$ cat src/rtl/atan_pkg.sv
// Shared constants, octant encoding and the octant fold for the arctangent datapath.
// Pure declarations: no storage, no latency.
// Not applicable: no handshake lives here.
package atan_pkg;

    localparam int PHASE_W = 16;
    localparam int Z_W     = 16;
    localparam int MULP_W  = 23;
    localparam int OCT_W   = 3;
    localparam int PROD_W  = MULP_W + Z_W;

    // Octant bit positions as produced by the upstream magnitude compare.
    localparam int OCT_SWAP = 2;
    localparam int OCT_NEGX = 1;
    localparam int OCT_NEGY = 0;

    localparam logic [PHASE_W-1:0] PHASE_EIGHTH  = 16'h2000;
    localparam logic [PHASE_W-1:0] PHASE_QUARTER = 16'h4000;
    localparam logic [PHASE_W-1:0] PHASE_HALF    = 16'h8000;

    // Coefficient B in Q0.23 turns, approximately 1/(2*pi).
    localparam logic [MULP_W-1:0] COEF_B_DEFAULT = 23'h145F30;

    // Sample travelling alongside the external A*z^2 multiplier.
    typedef struct packed {
        logic              vld;
        logic [OCT_W-1:0]  oct;
        logic [Z_W-1:0]    z;
    } dl_t;

    // Map a first-octant angle onto the full circle.
    function automatic logic [PHASE_W-1:0] fold_octant(
        input logic [PHASE_W-1:0] a_in,
        input logic [OCT_W-1:0]   oct
    );
        logic [PHASE_W-1:0] a;
        // The polynomial can overshoot slightly near z = 1; never leave the octant.
        a = (a_in > PHASE_EIGHTH) ? PHASE_EIGHTH : a_in;
        if (oct[OCT_SWAP]) a = PHASE_QUARTER - a;
        if (oct[OCT_NEGX]) a = PHASE_HALF - a;
        if (oct[OCT_NEGY]) a = {PHASE_W{1'b0}} - a;
        return a;
    endfunction

endpackage

$ cat src/rtl/atan_delay_line.sv
// Fixed-depth shift register used to align side-band data with an external pipeline.
// Latency: DEPTH cycles.
// No backpressure: shifts every cycle; synchronous reset clears every stage.
module atan_delay_line #(
    parameter int WIDTH = 8,
    parameter int DEPTH = 1
)(
    input  logic             clk,
    input  logic             rst,
    input  logic [WIDTH-1:0] i_dat,
    output logic [WIDTH-1:0] o_dat
);

    logic [WIDTH-1:0] r_stage [DEPTH];

    // Shift one stage per cycle; reset drops everything in flight.
    always_ff @(posedge clk) begin
        if (rst) begin
            for (int i = 0; i < DEPTH; i++) begin
                r_stage[i] <= '0;
            end
        end else begin
            r_stage[0] <= i_dat;
            for (int i = 1; i < DEPTH; i++) begin
                r_stage[i] <= r_stage[i-1];
            end
        end
    end

    assign o_dat = r_stage[DEPTH-1];

endmodule

$ cat src/rtl/atan_poly_eval.sv
// Arctangent back end: t = B - A*z^2 (clamped), P = t*z, fold octant into a 16-bit phase.
// Latency: MUL_LAT + 3 cycles from in_valid to out_valid; one sample per cycle.
// No backpressure; optional round-half-up of the phase under ATAN_ROUND_EN.
module atan_poly_eval
    import atan_pkg::*;
#(
    parameter int                MUL_LAT = 3,
    parameter logic [MULP_W-1:0] COEF_B  = COEF_B_DEFAULT
)(
    input  logic               clk,
    input  logic               rst,
    input  logic               in_valid,
    input  logic [Z_W-1:0]     z,
    input  logic [OCT_W-1:0]   octant,
    input  logic [MULP_W-1:0]  mul_A_p,
    output logic               out_valid,
    output logic [PHASE_W-1:0] phase
);

    // Rounding needs one bit below the phase LSB; truncation does not keep it.
`ifdef ATAN_ROUND_EN
    localparam int PHI_W = PHASE_W + 1;
`else
    localparam int PHI_W = PHASE_W;
`endif
    localparam int PHI_SH = PROD_W - PHI_W;

    dl_t w_dl_in;
    dl_t w_dl_out;

    assign w_dl_in.vld = in_valid;
    assign w_dl_in.oct = octant;
    assign w_dl_in.z   = z;

    // z/octant/valid wait here while the external multiplier forms A*z^2.
    atan_delay_line #(
        .WIDTH ($bits(dl_t)),
        .DEPTH (MUL_LAT)
    ) u_delay (
        .clk   (clk),
        .rst   (rst),
        .i_dat (w_dl_in),
        .o_dat (w_dl_out)
    );

    // S1: subtract, clamping at zero instead of wrapping.
    logic [MULP_W-1:0] w_t;
    assign w_t = (mul_A_p > COEF_B) ? '0 : (COEF_B - mul_A_p);

    logic              r_s1_vld;
    logic [OCT_W-1:0]  r_s1_oct;
    logic [Z_W-1:0]    r_s1_z;
    logic [MULP_W-1:0] r_s1_t;

    // Register t; mul_A_p is only looked at when the aligned valid is high.
    always_ff @(posedge clk) begin
        if (rst) begin
            r_s1_vld <= 1'b0;
            r_s1_oct <= '0;
            r_s1_z   <= '0;
            r_s1_t   <= '0;
        end else begin
            r_s1_vld <= w_dl_out.vld;
            if (w_dl_out.vld) begin
                r_s1_oct <= w_dl_out.oct;
                r_s1_z   <= w_dl_out.z;
                r_s1_t   <= w_t;
            end
        end
    end

    // S2: full 39-bit product, of which only the phase bits (plus round bit) are kept.
    logic [PHI_W-1:0] w_p_hi;
    assign w_p_hi = PHI_W'((PROD_W'(r_s1_t) * PROD_W'(r_s1_z)) >> PHI_SH);

    logic             r_s2_vld;
    logic [OCT_W-1:0] r_s2_oct;
    logic [PHI_W-1:0] r_s2_p_hi;

    // Register the product.
    always_ff @(posedge clk) begin
        if (rst) begin
            r_s2_vld  <= 1'b0;
            r_s2_oct  <= '0;
            r_s2_p_hi <= '0;
        end else begin
            r_s2_vld <= r_s1_vld;
            if (r_s1_vld) begin
                r_s2_oct  <= r_s1_oct;
                r_s2_p_hi <= w_p_hi;
            end
        end
    end

    // S3: first-octant angle, optionally rounded with saturation at 0xFFFF.
    logic [PHASE_W-1:0] w_a;
`ifdef ATAN_ROUND_EN
    logic [PHASE_W:0] w_a_sum;
    assign w_a_sum = {1'b0, r_s2_p_hi[PHI_W-1:1]} + {{PHASE_W{1'b0}}, r_s2_p_hi[0]};
    assign w_a     = w_a_sum[PHASE_W] ? {PHASE_W{1'b1}} : w_a_sum[PHASE_W-1:0];
`else
    assign w_a = r_s2_p_hi;
`endif

    logic               r_out_vld;
    logic [PHASE_W-1:0] r_phase;

    // Fold and register the output; phase holds between results.
    always_ff @(posedge clk) begin
        if (rst) begin
            r_out_vld <= 1'b0;
            r_phase   <= '0;
        end else begin
            r_out_vld <= r_s2_vld;
            if (r_s2_vld) begin
                r_phase <= fold_octant(w_a, r_s2_oct);
            end
        end
    end

    assign out_valid = r_out_vld;
    assign phase     = r_phase;

endmodule

$ cat config.mk
export PLATFORM = ihp-sg13g2
export DESIGN_NAME = atan_poly_eval
export DESIGN_NICKNAME = d
export VERILOG_FILES = /design/src/rtl/atan_pkg.sv /design/src/rtl/atan_delay_line.sv /design/src/rtl/atan_poly_eval.sv
export SDC_FILE = /design/constraint.sdc
export NUM_CORES = 1
export LEC_CHECK = 0
export BUFFER_PORTS_ARGS = -buffer_cell sg13g2_buf_1
export CORE_AREA = 20 20 379 382
export DETAILED_ROUTE_END_ITERATION = 7
export DIE_AREA = 0 0 399 402
export GPL_TIMING_DRIVEN = 0
export PLACE_DENSITY_LB_ADDON = 0.12
export SLEW_MARGIN = 20
export SYNTH_ARGS = -nofsm -noshare
export SYNTH_HDL_FRONTEND = slang
export SYNTH_SLANG_ARGS = --single-unit
$ cat constraint.sdc
create_clock -name clk -period 6.4 [get_ports clk]
set_input_delay 1.28 -clock clk [delete_from_list [all_inputs] [get_ports clk]]
set_output_delay 1.28 -clock clk [all_outputs]
set_load 0.03 [all_outputs]
$ cat ihp-sg13g2_excerpts/config.mk
# From ihp-sg13g2/config.mk (excerpt)
# The design's config.mk overrides what is set with ?=.
export DONT_USE_CELLS += \
sg13g2_lgcp_1 \
sg13g2_sighold \
sg13g2_slgcp_1 \
sg13g2_dfrbp_2
export IO_PLACER_V ?= Metal2
export IO_PLACER_H ?= Metal3
export CORE_MARGIN ?= 17.5
export PLACE_DENSITY ?= 0.65
export MIN_ROUTING_LAYER    ?= Metal2
export MAX_ROUTING_LAYER    ?= Metal5
$ cat ihp-sg13g2_excerpts/tech.lef
# From ihp-sg13g2/lef/sg13g2_tech.lef (excerpt)
LAYER Metal2
  TYPE ROUTING ;
  DIRECTION VERTICAL ;
  PITCH 0.48 ;
  WIDTH 0.20 ;
END Metal2
LAYER Metal3
  TYPE ROUTING ;
  DIRECTION HORIZONTAL ;
  PITCH 0.42 ;
  WIDTH 0.20 ;
END Metal3
LAYER Metal4
  TYPE ROUTING ;
  DIRECTION VERTICAL ;
  PITCH 0.48 ;
  WIDTH 0.20 ;
END Metal4
LAYER Metal5
  TYPE ROUTING ;
  DIRECTION HORIZONTAL ;
  PITCH 0.42 ;
  WIDTH 0.20 ;
END Metal5
# From ihp-sg13g2/lef/sg13g2_stdcell.lef (excerpt)
SITE CoreSite
  CLASS CORE ;
  SIZE 0.48 BY 3.78 ;
END CoreSite
$ cat ihp-sg13g2_excerpts/setRC.tcl
# From ihp-sg13g2/setRC.tcl (excerpt)
# kohm/um and pF/um, for estimates until the routed wires are extracted.
set_layer_rc -layer Metal2 -resistance 2.53519E-03 -capacitance 1.69121E-04
set_layer_rc -layer Metal3 -resistance 1.54329E-03 -capacitance 1.82832E-04
set_layer_rc -layer Metal4 -resistance 6.31424E-04 -capacitance 1.66454E-04
set_layer_rc -layer Metal5 -resistance 6.84051E-04 -capacitance 8.57431E-05
set_wire_rc -signal -resistance 2.07259E-03 -capacitance 1.73072E-04
set_wire_rc -clock -resistance 2.48603E-03 -capacitance 1.44812E-04
$ cat ihp-sg13g2_excerpts/cells.lib
/* Excerpt of the cell library that the flow read, with its values unchanged. Cells: for some kinds
   of gate, the type with the most instances after synthesis of run 1. It also covers part of the
   worst setup path after synthesis of run 1. Delay tables are given for some arcs of that path, cut
   to the rows and columns near its slews and loads. Of an arc's conditions, only those that set its
   delay on the path are kept. Everything else is left out. */
/* ihp-sg13g2/lib/sg13g2_stdcell_typ_1p20V_25C.lib */
library (sg13g2_stdcell_typ_1p20V_25C) {
  delay_model : table_lookup;
  capacitive_load_unit (1,pf);
  leakage_power_unit : "1pW";
  time_unit : "1ns";
  voltage_unit : "1V";
  input_threshold_pct_fall : 50;
  input_threshold_pct_rise : 50;
  nom_temperature : 25;
  nom_voltage : 1.2;
  output_threshold_pct_fall : 50;
  output_threshold_pct_rise : 50;
  slew_lower_threshold_pct_fall : 20;
  slew_lower_threshold_pct_rise : 20;
  slew_upper_threshold_pct_fall : 80;
  slew_upper_threshold_pct_rise : 80;
  operating_conditions (sg13g2_stdcell_typ_1p20V_25C) {
    process : 1;
    temperature : 25;
    voltage : 1.2;
  }
  lu_table_template (TIMING_DELAY_7x7ds1) {
    variable_1 : input_net_transition;
    variable_2 : total_output_net_capacitance;
  }
  cell (sg13g2_a21o_1) {
    area : 12.7008;
    pin (X) {
      direction : "output";
      function : "((A1*A2)+B1)";
      max_capacitance : 0.3;
      timing () {
        related_pin : "A2";
        timing_sense : positive_unate;
        timing_type : combinational;
        when : "!B1";
        cell_fall (TIMING_DELAY_7x7ds1) {
          index_1 ("0.0186, 0.0966");
          index_2 ("0.001, 0.0234, 0.039");
          values ( \
            "0.100553, 0.165033, 0.201213", \
            "0.131804, 0.196942, 0.23306" \
          );
        }
      }
    }
    pin (A1) {
      direction : "input";
      capacitance : 0.00271758;
    }
    pin (A2) {
      direction : "input";
      capacitance : 0.00280734;
    }
    pin (B1) {
      direction : "input";
      capacitance : 0.00263163;
    }
  }
  cell (sg13g2_buf_2) {
    area : 9.072;
    pin (X) {
      direction : "output";
      function : "A";
      max_capacitance : 0.6;
      timing () {
        related_pin : "A";
        timing_sense : positive_unate;
        timing_type : combinational;
        cell_rise (TIMING_DELAY_7x7ds1) {
          index_1 ("0.0966, 0.174");
          index_2 ("0.001, 0.0468");
          values ( \
            "0.0935084, 0.164723", \
            "0.117733, 0.190429" \
          );
        }
      }
    }
    pin (A) {
      direction : "input";
      capacitance : 0.00261926;
    }
  }
  cell (sg13g2_mux2_1) {
    area : 18.144;
    pin (X) {
      direction : "output";
      function : "(!S*A0)+(S*A1)";
      max_capacitance : 0.3;
      timing () {
        related_pin : "S";
        timing_sense : negative_unate;
        timing_type : combinational;
        when : "(A0 * !A1)";
        cell_fall (TIMING_DELAY_7x7ds1) {
          index_1 ("0.0186, 0.0966, 0.174");
          index_2 ("0.001, 0.0234");
          values ( \
            "0.138607, 0.204684", \
            "0.171992, 0.237997", \
            "0.193266, 0.259153" \
          );
        }
      }
    }
    pin (A0) {
      direction : "input";
      capacitance : 0.00278055;
    }
    pin (A1) {
      direction : "input";
      capacitance : 0.00288461;
    }
    pin (S) {
      direction : "input";
      capacitance : 0.00505031;
    }
  }
  cell (sg13g2_nand2_1) {
    area : 7.2576;
    cell_leakage_power : 81.2456;
    pin (Y) {
      direction : "output";
      function : "!(A*B)";
      max_capacitance : 0.3;
    }
    pin (A) {
      direction : "input";
      capacitance : 0.00288593;
    }
    pin (B) {
      direction : "input";
      capacitance : 0.00297812;
    }
  }
  cell (sg13g2_nand2_2) {
    area : 10.8864;
    pin (Y) {
      direction : "output";
      function : "!(A*B)";
      max_capacitance : 0.6;
      timing () {
        related_pin : "B";
        timing_sense : negative_unate;
        timing_type : combinational;
        cell_fall (TIMING_DELAY_7x7ds1) {
          index_1 ("0.0186, 0.0966, 0.174");
          index_2 ("0.001, 0.0468");
          values ( \
            "0.0335398, 0.133185", \
            "0.0573555, 0.170153", \
            "0.0707263, 0.201703" \
          );
        }
      }
    }
    pin (A) {
      direction : "input";
      capacitance : 0.00559162;
    }
    pin (B) {
      direction : "input";
      capacitance : 0.00571313;
    }
  }
  cell (sg13g2_nor2_1) {
    area : 7.2576;
    cell_leakage_power : 82.9235;
    pin (Y) {
      direction : "output";
      function : "!(A+B)";
      max_capacitance : 0.3;
    }
    pin (A) {
      direction : "input";
      capacitance : 0.00304068;
    }
    pin (B) {
      direction : "input";
      capacitance : 0.00291906;
    }
  }
  cell (sg13g2_o21ai_1) {
    area : 9.072;
    cell_leakage_power : 126.64;
    pin (Y) {
      direction : "output";
      function : "!((A1+A2)*B1)";
      max_capacitance : 0.3;
    }
    pin (A1) {
      direction : "input";
      capacitance : 0.00337155;
    }
    pin (A2) {
      direction : "input";
      capacitance : 0.0033406;
    }
    pin (B1) {
      direction : "input";
      capacitance : 0.00320963;
    }
  }
  cell (sg13g2_xnor2_1) {
    area : 14.5152;
    cell_leakage_power : 194.767;
    pin (Y) {
      direction : "output";
      function : "!(A^B)";
      max_capacitance : 0.3;
    }
    pin (A) {
      direction : "input";
      capacitance : 0.00562179;
    }
    pin (B) {
      direction : "input";
      capacitance : 0.00508831;
    }
  }
}
* Use of the excerpt's cells after synthesis of run 1
Cells by type:
- nand2_1 | number 549, area of all instances 3984.4 um^2
- xnor2_1 | number 416, area of all instances 6038.3 um^2
- o21ai_1 | number 277, area of all instances 2512.9 um^2
- nor2_1 | number 188, area of all instances 1364.4 um^2
- a21o_1 | number 81, area of all instances 1028.8 um^2
- buf_2 | number 62, area of all instances 562.5 um^2
- mux2_1 | number 25, area of all instances 453.6 um^2
- nand2_2 | number 4, area of all instances 43.5 um^2
- other types (30) | number 1622, area of all instances 22247.6 um^2
- total | number 3224, area of all instances 38236.1 um^2

* Worst setup path after synthesis of run 1, arc by arc
OpenSTA, ideal clock, no wires.
Start of the path: path type reg2reg, launch clock arrival 0.0000 ns
Arc by arc:
- dfrbpq_1 | pins CLK->Q, transitions rise->rise, slew at the input 0.0000 ns, fanout 1, load capacitance 0.0173 pF, cell delay 0.1948 ns
- buf_16 | pins A->X, transitions rise->rise, slew at the input 0.0798 ns, fanout 10, load capacitance 0.0348 pF, cell delay 0.0923 ns
- nand2_2 | pins B->Y, transitions rise->fall, slew at the input 0.0254 ns, fanout 1, load capacitance 0.0084 pF, cell delay 0.0520 ns
- buf_8 | pins A->X, transitions fall->fall, slew at the input 0.0384 ns, fanout 8, load capacitance 0.0258 pF, cell delay 0.0813 ns
- o21ai_1 | pins A2->Y, transitions fall->rise, slew at the input 0.0259 ns, fanout 1, load capacitance 0.0039 pF, cell delay 0.0814 ns
- buf_4 | pins A->X, transitions rise->rise, slew at the input 0.0772 ns, fanout 4, load capacitance 0.0153 pF, cell delay 0.1140 ns
- xnor2_1 | pins B->Y, transitions rise->rise, slew at the input 0.0350 ns, fanout 3, load capacitance 0.0112 pF, cell delay 0.1143 ns
- xnor2_1 | pins B->Y, transitions rise->rise, slew at the input 0.1228 ns, fanout 3, load capacitance 0.0116 pF, cell delay 0.1508 ns
- xnor2_1 | pins B->Y, transitions rise->rise, slew at the input 0.1367 ns, fanout 1, load capacitance 0.0051 pF, cell delay 0.1240 ns
- xnor2_1 | pins B->Y, transitions rise->rise, slew at the input 0.0926 ns, fanout 4, load capacitance 0.0175 pF, cell delay 0.1775 ns
- nand3_1 | pins C->Y, transitions rise->fall, slew at the input 0.1768 ns, fanout 2, load capacitance 0.0057 pF, cell delay 0.1321 ns
- a21o_1 | pins A2->X, transitions fall->fall, slew at the input 0.0839 ns, fanout 1, load capacitance 0.0036 pF, cell delay 0.1341 ns
- (+8 left out)
- o21ai_1 | pins B1->Y, transitions rise->fall, slew at the input 0.1123 ns, fanout 1, load capacitance 0.0030 pF, cell delay 0.0639 ns
- a221oi_1 | pins B2->Y, transitions fall->rise, slew at the input 0.0565 ns, fanout 1, load capacitance 0.0027 pF, cell delay 0.1363 ns
- buf_2 | pins A->X, transitions rise->rise, slew at the input 0.1047 ns, fanout 4, load capacitance 0.0123 pF, cell delay 0.1137 ns
- a21o_2 | pins A2->X, transitions rise->rise, slew at the input 0.0402 ns, fanout 2, load capacitance 0.0056 pF, cell delay 0.1072 ns
- a22oi_1 | pins A1->Y, transitions rise->fall, slew at the input 0.0320 ns, fanout 3, load capacitance 0.0138 pF, cell delay 0.1054 ns
- nor2_2 | pins B->Y, transitions fall->rise, slew at the input 0.1052 ns, fanout 1, load capacitance 0.0087 pF, cell delay 0.0816 ns
- buf_8 | pins A->X, transitions rise->rise, slew at the input 0.0680 ns, fanout 7, load capacitance 0.0226 pF, cell delay 0.0883 ns
- nor3_1 | pins C->Y, transitions rise->fall, slew at the input 0.0270 ns, fanout 1, load capacitance 0.0025 pF, cell delay 0.0298 ns
- or4_1 | pins B->X, transitions fall->fall, slew at the input 0.0425 ns, fanout 1, load capacitance 0.0030 pF, cell delay 0.1972 ns
- a21oi_1 | pins A2->Y, transitions fall->rise, slew at the input 0.0421 ns, fanout 1, load capacitance 0.0051 pF, cell delay 0.0878 ns
- mux2_1 | pins S->X, transitions rise->fall, slew at the input 0.0748 ns, fanout 1, load capacitance 0.0032 pF, cell delay 0.1690 ns
- o21ai_1 | pins A2->Y, transitions fall->rise, slew at the input 0.0363 ns, fanout 1, load capacitance 0.0014 pF, cell delay 0.0681 ns
End of the path: arrival time 3.7238 ns, data required time 6.2733 ns, slack 2.5495 ns

==> flow_metrics.env, run 1 <==
export IMPL_min_delay_path_depth=1
export IMPL_crit_top_cell="sg13g2_buf_8"
export IMPL_stdcell_area_sq_um=43000
export IMPL_critical_path_reg2reg_endpoint="r_s2_p_hi[12]$_SDFFE_PP0P_"
export IMPL_syn_to_final_growth_pct=12.5
export IMPL_tapcell_inserted=0
export IMPL_outcome="finished with violations"
export IMPL_hold_class="register to register"
export IMPL_drt_vias_per_instance=6.03
export IMPL_gpl_final_weighted_congestion=0.515
export IMPL_p_leak_uw=5.52
export IMPL_start_util_pct=29.7
export IMPL_design_die_area_sq_um=160000
export IMPL_worst_pin_slew_ns=0.436
export IMPL_timing_final_hold_violations=0
export IMPL_finalNetCount=3659
export IMPL_first_global_vias=21400
export IMPL_clk_pin_slew_worst_paths_ns=0.02
export IMPL_critical_path_max_fanout=8
export IMPL_cts_root_buffer_cell="sg13g2_buf_16"
export IMPL_power_per_cell_area_nw_per_um2=64.4
export IMPL_finalCriticalPeriod_ns=5.88
export IMPL_pin_count=62
export IMPL_drive_above_1_share_pct=5.96
export IMPL_max_stage_delay_ns=0.29
export IMPL_via_count=21800
export IMPL_report_final_setup_viol=0
export IMPL_synth_simple_area_share_pct=31.1
export IMPL_cap_viol_max_count=0
export IMPL_worst_setup_path_type="register to register"
export IMPL_synthesis_yosys_warnings=2
export IMPL_syn_area_sq_um=38200
export IMPL_final_cells=3622
export IMPL_fin_setup_tns_ns=0
export IMPL_postSynthRegisterBits=138
export IMPL_fanout_violations=1
export IMPL_postRouteAntennaNets=0
export IMPL_clock_tree_buffer_depth=3
export IMPL_number_of_antenna_diodes=0
export IMPL_critical_path_endpoint_type="register"
export IMPL_regToRegStartpoint="r_s1_z[4]$_SDFFE_PP0P_"
export IMPL_global_route_usage_total_pct=8.31
export IMPL_clk_insertion_delay_late_ns=0.29
export IMPL_cp_required_ns=6.56
export IMPL_cts_num_sinks=138
export IMPL_whs_ns=0.251
export IMPL_combinational_family_with_the_most_area_after_synthesis="simple AND/OR/NAND/NOR gates"
export IMPL_cts_buffers_inserted=49
export IMPL_detail_route_first_pass_iterations=5
export IMPL_tritoncts="built"
export IMPL_syn_instance_count=3224
export IMPL_dpl_hpwl_um=88600
export IMPL_worstPathArrival_ns=6.04
export IMPL_die_x_um=399
export IMPL_synthXorXnorAreaFrac_pct=21.4
export IMPL_violations_in_the_final_reports="fanout limit"
export IMPL_grt_pass1_wl_um=153000
export IMPL_synth_top_area_share_pct=17.7
export IMPL_setup_reg_to_reg_worst_slack_ns=0.52
export IMPL_skew_ns=0.00954
export IMPL_post_route_drc_count=0
export IMPL_synth_compound_gate_area_share_pct=18.6
export IMPL_detailedRoute_firstIterationViolations=1160
export IMPL_synth_cell_type_count=38
export IMPL_vdd_ir_drop_worst_v=0.00278
export IMPL_coreArea_sq_um=129000
export IMPL_holdPathEnd="u_delay.r_stage[0][51]$_SDFF_PP0_"
export IMPL_number_of_antenna_violations_at_the_first_check_in_global_routing=0
export IMPL_avgRoutedWirePerCell_um=28.7
export IMPL_dpl_cell_count=3561
export IMPL_global_route_overflow_total=0
export IMPL_std_cell_rows=95
export IMPL_cts_htree_levels=5
export IMPL_layout_worst_path_cycle_share_pct=91.8
export IMPL_crit_slowest_cell="sg13g2_a221oi_1"
export IMPL_die_y_um=402
export IMPL_most_common_layout_cells="549 x sg13g2_nand2_1, 416 x sg13g2_xnor2_1, 363 x sg13g2_buf_1, 277 x sg13g2_o21ai_1, 188 x sg13g2_nor2_1"
export IMPL_synthTopCellsByArea="sg13g2_dfrbpq_1 18%, sg13g2_xnor2_1 16%, sg13g2_nand2_1 10%"
export IMPL_placement_io_buffers=59
export IMPL_reg2reg_depth=38
export IMPL_synthFlopType="sg13g2_dfrbpq_1"
export IMPL_yosys_mux_area_fraction_pct=1.19
export IMPL_timing_max_transition_violations_final=0
export IMPL_grt_max_degree=17
export IMPL_cell_area_after_placement_sq_um=40700
export IMPL_final_common_cell="sg13g2_nand2_1"
export IMPL_synth_seq_area_share_pct=17.7
export IMPL_final_core_util_pct=33.4
export IMPL_syn_area_per_cell_sq_um=11.9
export IMPL_drt_total_wl_um=104000
export IMPL_timing_hold_worst_start="u_delay.r_stage[0][31]$_SDFF_PP0_"
export IMPL_timing_critical_path_from_type="register"
export IMPL_netlist_top_cell_by_area="sg13g2_dfrbpq_1"
export IMPL_achievable_frequency_ghz=0.170
export IMPL_max_slew_margin_pct=82.6
[through the flow]
| stage | total power, uW | setup WS [ns] |
|---|---|---|
| final | 2770 | 0.524 |
| after global routing | 2840 | -0.00837 |
| after CTS | 2780 | 0.127 |
| after detailed placement | 1270 | 0.0236 |
| after global placement | 1270 | 0.990 |
| after floorplan | 1240 | 2.55 |
[report_power, final]
group          switching, uW  total, uW  internal, uW
Sequential              2.43       1190          1190
Clock                    386       1500          1110
Combinational           48.0       75.8          27.3
Total                    437       2770          2330
[per-layer routing]
| metal | GRT usage, % | up-vias | wire [um] |
|---|---|---|---|
| Metal1 | - | 11500 | - |
| Metal3 | 13.9 | 512 | 47600 |
| Metal2 | 19.7 | 9860 | 51600 |
| Metal4 | 0.237 | 8 | 4530 |
| Metal5 | 0 | - | 48 |
[synth_stat cells (all sizes together), types with 50 or more instances]
cell    count
or2        84
a21o       82
and2       86
dfrbpq    138
nor3       50
buf       310
xor2      148
nand3      78
nand2     553
inv        85
nand2b     68
a21oi     185
nor2      191
nor2b     120
a22oi     112
xnor2     416
o21ai     277
nand4      77
[layout make-up]
| class | count | area [sq um] |
|---|---|---|
| Clock inverter | 10 | 54.4 |
| Inverter | 85 | 464 |
| Sequential cell | 138 | 6760 |
| Multi-Input combinational cell | 2690 | 27700 |
| Tie cell | 138 | 1000 |
| Fill cell | 8851 | 85800 |
| Clock buffer | 49 | 2220 |
| Timing Repair Buffer | 202 | 1490 |
| Buffer | 310 | 3350 |
[flip-flops by register name, summed over array words and instances, names as in the netlist]
signal / cells
r_s1_oct: 3
r_s1_t: 21
phase: 16
r_s1_vld: 1
r_s1_z: 16
r_s2_vld: 1
r_s2_p_hi: 16
u_delay.r_stage: 60
out_valid: 1
r_s2_oct: 3
[worst max-delay path, delay by kind of cell (launching register included)]
family                    cells  cell delay [ns]
AOI/OAI and AO/OA            11             1.64
muxes                         2             0.30
DFF                           1             0.17
buffers and inverters        15             2.39
xor gates and xnor gates      3             0.37
and+or+nand+nor               7             0.88
[cells by family after synthesis]
logic type / count (synthesis)
flip-flops: 138
buffers and inverters: 395
other: 1
multiplexers: 25
XOR/XNOR: 564
AND/OR/NAND/NOR: 1401
AO/OA/AOI/OAI: 700
[worst max path at each step]
stage                                 from                    endpoint  slack, ns  cells after the start
floorplan           r_s1_t[3]$_SDFFE_PP0P_  r_s2_p_hi[12]$_SDFFE_PP0P_       2.55                     31
global placement    r_s1_z[0]$_SDFFE_PP0P_  r_s2_p_hi[12]$_SDFFE_PP0P_       0.99                     25
detailed placement  r_s1_z[8]$_SDFFE_PP0P_  r_s2_p_hi[12]$_SDFFE_PP0P_       0.02                     37
CTS                 r_s1_z[8]$_SDFFE_PP0P_  r_s2_p_hi[12]$_SDFFE_PP0P_       0.13                     37
global route        r_s1_z[4]$_SDFFE_PP0P_  r_s2_p_hi[12]$_SDFFE_PP0P_     -0.008                     35
finish              r_s1_z[4]$_SDFFE_PP0P_  r_s2_p_hi[12]$_SDFFE_PP0P_       0.52                     38
[timing repair]
action,in CTS,in global routing
setup endpoints to repair,1,7
hold buffers,0,0
pin swaps,0,2
setup buffers,0,2
resized for setup,1,5
Power figures use the tool's default switching activity.
==> inputs of run 2 (changes only) <==
--- a/config.mk
+++ b/config.mk
@@ -7,11 +7,11 @@
 export LEC_CHECK = 0
 export BUFFER_PORTS_ARGS = -buffer_cell sg13g2_buf_1
 export CORE_AREA = 20 20 379 382
+export CTS_BUF_LIST = sg13g2_buf_2
 export DETAILED_ROUTE_END_ITERATION = 7
 export DIE_AREA = 0 0 399 402
 export GPL_TIMING_DRIVEN = 0
 export PLACE_DENSITY_LB_ADDON = 0.12
-export SLEW_MARGIN = 20
 export SYNTH_ARGS = -nofsm -noshare
 export SYNTH_HDL_FRONTEND = slang
 export SYNTH_SLANG_ARGS = --single-unit
==> constraint.sdc (replaced) <==
create_clock -name clk -period 4.7 [get_ports clk]
set_input_delay 0.94 -clock clk [delete_from_list [all_inputs] [get_ports clk]]
set_output_delay 0.94 -clock clk [all_outputs]
set_load 0.03 [all_outputs]
==> run 2 against run 1 <==
Against the previous run: the flow finishes with violations (fanout limit, setup timing); critical path depth fell by 5; sequential power rose by 35%; cell count rose by 4.8%; hold slack got worse by 0.0033 ns; largest power group is now sequential cells.
==> flow_metrics.env, run 2 (same netlist as run 1, synthesis figures left out) <==
export IMPL_max_slew_margin_pct=83.1
export IMPL_skew_ns=0.0180
export IMPL_stdcell_area_sq_um=44800
export IMPL_metal2_length_um=52900
export IMPL_die_x_um=399
export IMPL_cts_buffers_inserted=49
export IMPL_tapcell_inserted=0
export IMPL_critical_path_endpoint_type="register"
export IMPL_cts_htree_levels=5
export IMPL_timing_max_transition_violations_final=0
export IMPL_post_route_drc_count=0
export IMPL_cell_area_after_placement_sq_um=40700
export IMPL_die_y_um=402
export IMPL_largest_register_ff_count=60
export IMPL_cp_buffers_inverters=9
export IMPL_pin_count=62
export IMPL_worstPathArrival_ns=5.13
export IMPL_max_stage_delay_ns=0.38
export IMPL_drt_total_wl_um=106000
export IMPL_worst_setup_path_type="register to register"
export IMPL_outcome="finished with violations"
export IMPL_grt_pass1_wl_um=155000
export IMPL_hold_class="register to register"
export IMPL_design_die_area_sq_um=160000
export IMPL_ctsHoldBuffers=0
export IMPL_setup_slack_ns=-0.101
export IMPL_layout_worst_path_cycle_share_pct=102
export IMPL_cp_required_ns=5.03
export IMPL_gpl_final_weighted_congestion=0.515
export IMPL_route_metal4_wl_um=5180
export IMPL_global_route_overflow_total=0
export IMPL_final_cells=3796
export IMPL_dpl_hpwl_um=88600
export IMPL_dpl_cell_count=3561
export IMPL_syn_to_final_growth_pct=17.1
export IMPL_final_common_cell="sg13g2_nand2_1"
export IMPL_rsz0062_at_grt="true"
export IMPL_global_route_usage_total_pct=8.41
export IMPL_most_common_layout_cells="529 x sg13g2_nand2_1, 416 x sg13g2_xnor2_1, 415 x sg13g2_buf_1, 277 x sg13g2_o21ai_1, 180 x sg13g2_nor2_1"
export IMPL_placement_io_buffers=59
export IMPL_tritoncts="built"
export IMPL_drt_vias_per_instance=5.92
export IMPL_fanout_violations=1
export IMPL_std_cell_rows=95
export IMPL_detailedRoute_firstIterationViolations=1285
export IMPL_start_util_pct=29.7
export IMPL_achievable_frequency_ghz=0.208
export IMPL_crit_top_cell="sg13g2_xnor2_1"
export IMPL_grt_max_degree=17
export IMPL_timing_final_hold_violations=0
export IMPL_coreArea_sq_um=129000
export IMPL_crit_slowest_cell="sg13g2_a221oi_1"
export IMPL_finalCriticalPeriod_ns=4.80
export IMPL_regMostFlops="u_delay.r_stage"
export IMPL_fin_setup_tns_ns=-0.169
export IMPL_detail_route_first_pass_iterations=5
export IMPL_cap_viol_max_count=0
export IMPL_power_per_cell_area_nw_per_um2=50.0
export IMPL_clock_tree_buffer_depth=3
export IMPL_postRouteAntennaNets=0
export IMPL_clk_pin_slew_worst_paths_ns=0.06
export IMPL_fin_total_pwr_uw=2240
export IMPL_first_global_vias=21800
export IMPL_clk_insertion_delay_late_ns=0.46
export IMPL_via_count=22500
export IMPL_drive_above_1_share_pct=10.8
export IMPL_cpLargestDelayFamily="compound AO/OA/AOI/OAI gates"
export IMPL_metal3_wire_len_um=47800
export IMPL_finalNetCount=3832
export IMPL_critical_path_max_fanout=8
export IMPL_avgRoutedWirePerCell_um=27.9
export IMPL_violations_in_the_final_reports="fanout limit, setup timing"
export IMPL_report_final_setup_viol=2
export IMPL_reg_largest_list="u_delay.r_stage x60, r_s1_t x21"
export IMPL_vdd_ir_drop_worst_v=0.00334
export IMPL_p_leak_uw=5.43
export IMPL_cts_num_sinks=138
export IMPL_number_of_antenna_violations_at_the_first_check_in_global_routing=1
export IMPL_worst_pin_slew_ns=0.423
export IMPL_cts_root_buffer_cell="sg13g2_buf_2"
export IMPL_timing_critical_path_from_type="register"
## run 2: cell types whose count changed in the layout (fill, tap and decap cells not counted), moves of 15 or more
| cell | delta |
|---|---|
| sg13g2_a21oi_1 | -15 |
| sg13g2_a21oi_2 | +15 |
| sg13g2_buf_1 | +52 |
| sg13g2_buf_16 | -25 |
| sg13g2_buf_2 | +76 |
| sg13g2_buf_8 | +56 |
| sg13g2_nand2_1 | -20 |
| sg13g2_nand2_2 | +20 |
## run 2: layout make-up
class                           count  area (sq um)
Multi-Input combinational cell   2690         27900
Clock inverter                     10          54.4
Antenna cell                        1          5.44
Inverter                           85           464
Sequential cell                   138          6780
Clock buffer                       49           445
Tie cell                          138          1000
Buffer                            295          3680
Fill cell                        8818         84000
Timing Repair Buffer              390          4400
## run 2: timing repair
| action | 4_1_cts | 5_1_grt |
|---|---|---|
| setup buffers | 117 | 85 |
| gates resized for setup | 254 | 123 |
| pin swaps | 122 | 157 |
| setup endpoints to repair | 14 | 14 |
| endpoints found under the hold margin | 0 | 0 |
## run 2: worst paths after layout
path                                startpoint                           endpoint  slack (ns)  depth (start not counted)
min          u_delay.r_stage[0][12]$_SDFF_PP0_  u_delay.r_stage[0][32]$_SDFF_PP0_        0.25                          1
min reg2reg  u_delay.r_stage[0][12]$_SDFF_PP0_  u_delay.r_stage[0][32]$_SDFF_PP0_        0.25                          1
max reg2reg             r_s1_t[3]$_SDFFE_PP0P_         r_s2_p_hi[12]$_SDFFE_PP0P_       -0.10                         33
max                     r_s1_t[3]$_SDFFE_PP0P_         r_s2_p_hi[12]$_SDFFE_PP0P_       -0.10                         33
## run 2: worst reg2reg max path: cells and delay by family (launching register included)
family	cells	stage delay, ns
AO/OA/AOI/OAI	10	1.49
AND/OR/NAND/NOR	8	1.07
flip-flops	1	0.22
buffers and inverters	9	1.02
XOR/XNOR	5	0.69
multiplexers	1	0.19
## run 2: routing by layer
layer	part of all wire, %	track usage [%]	vias up
Metal3	45	13.9	538
Metal5	0.14	0	-
Metal2	50	19.9	10100
Metal1	-	-	11800
Metal4	4.9	0.429	12
## run 2: metrics by stage
stage | setup WS (ns) | hold slack [ns] | util, %
CTS | -0.238 | 0.257 | 33.6
detailed placement | -1.68 | 0.248 | 31.6
global route | -0.504 | 0.263 | 34.8
global placement | -0.710 | 0.247 | 30.8
finish | -0.101 | 0.248 | 34.8
floorplan | 0.849 | 0.246 | -
## run 2: power by group
part	switching, uW	internal (uW)
sequential	3.44	1600
combinational	66.6	43.4
clock	307	212
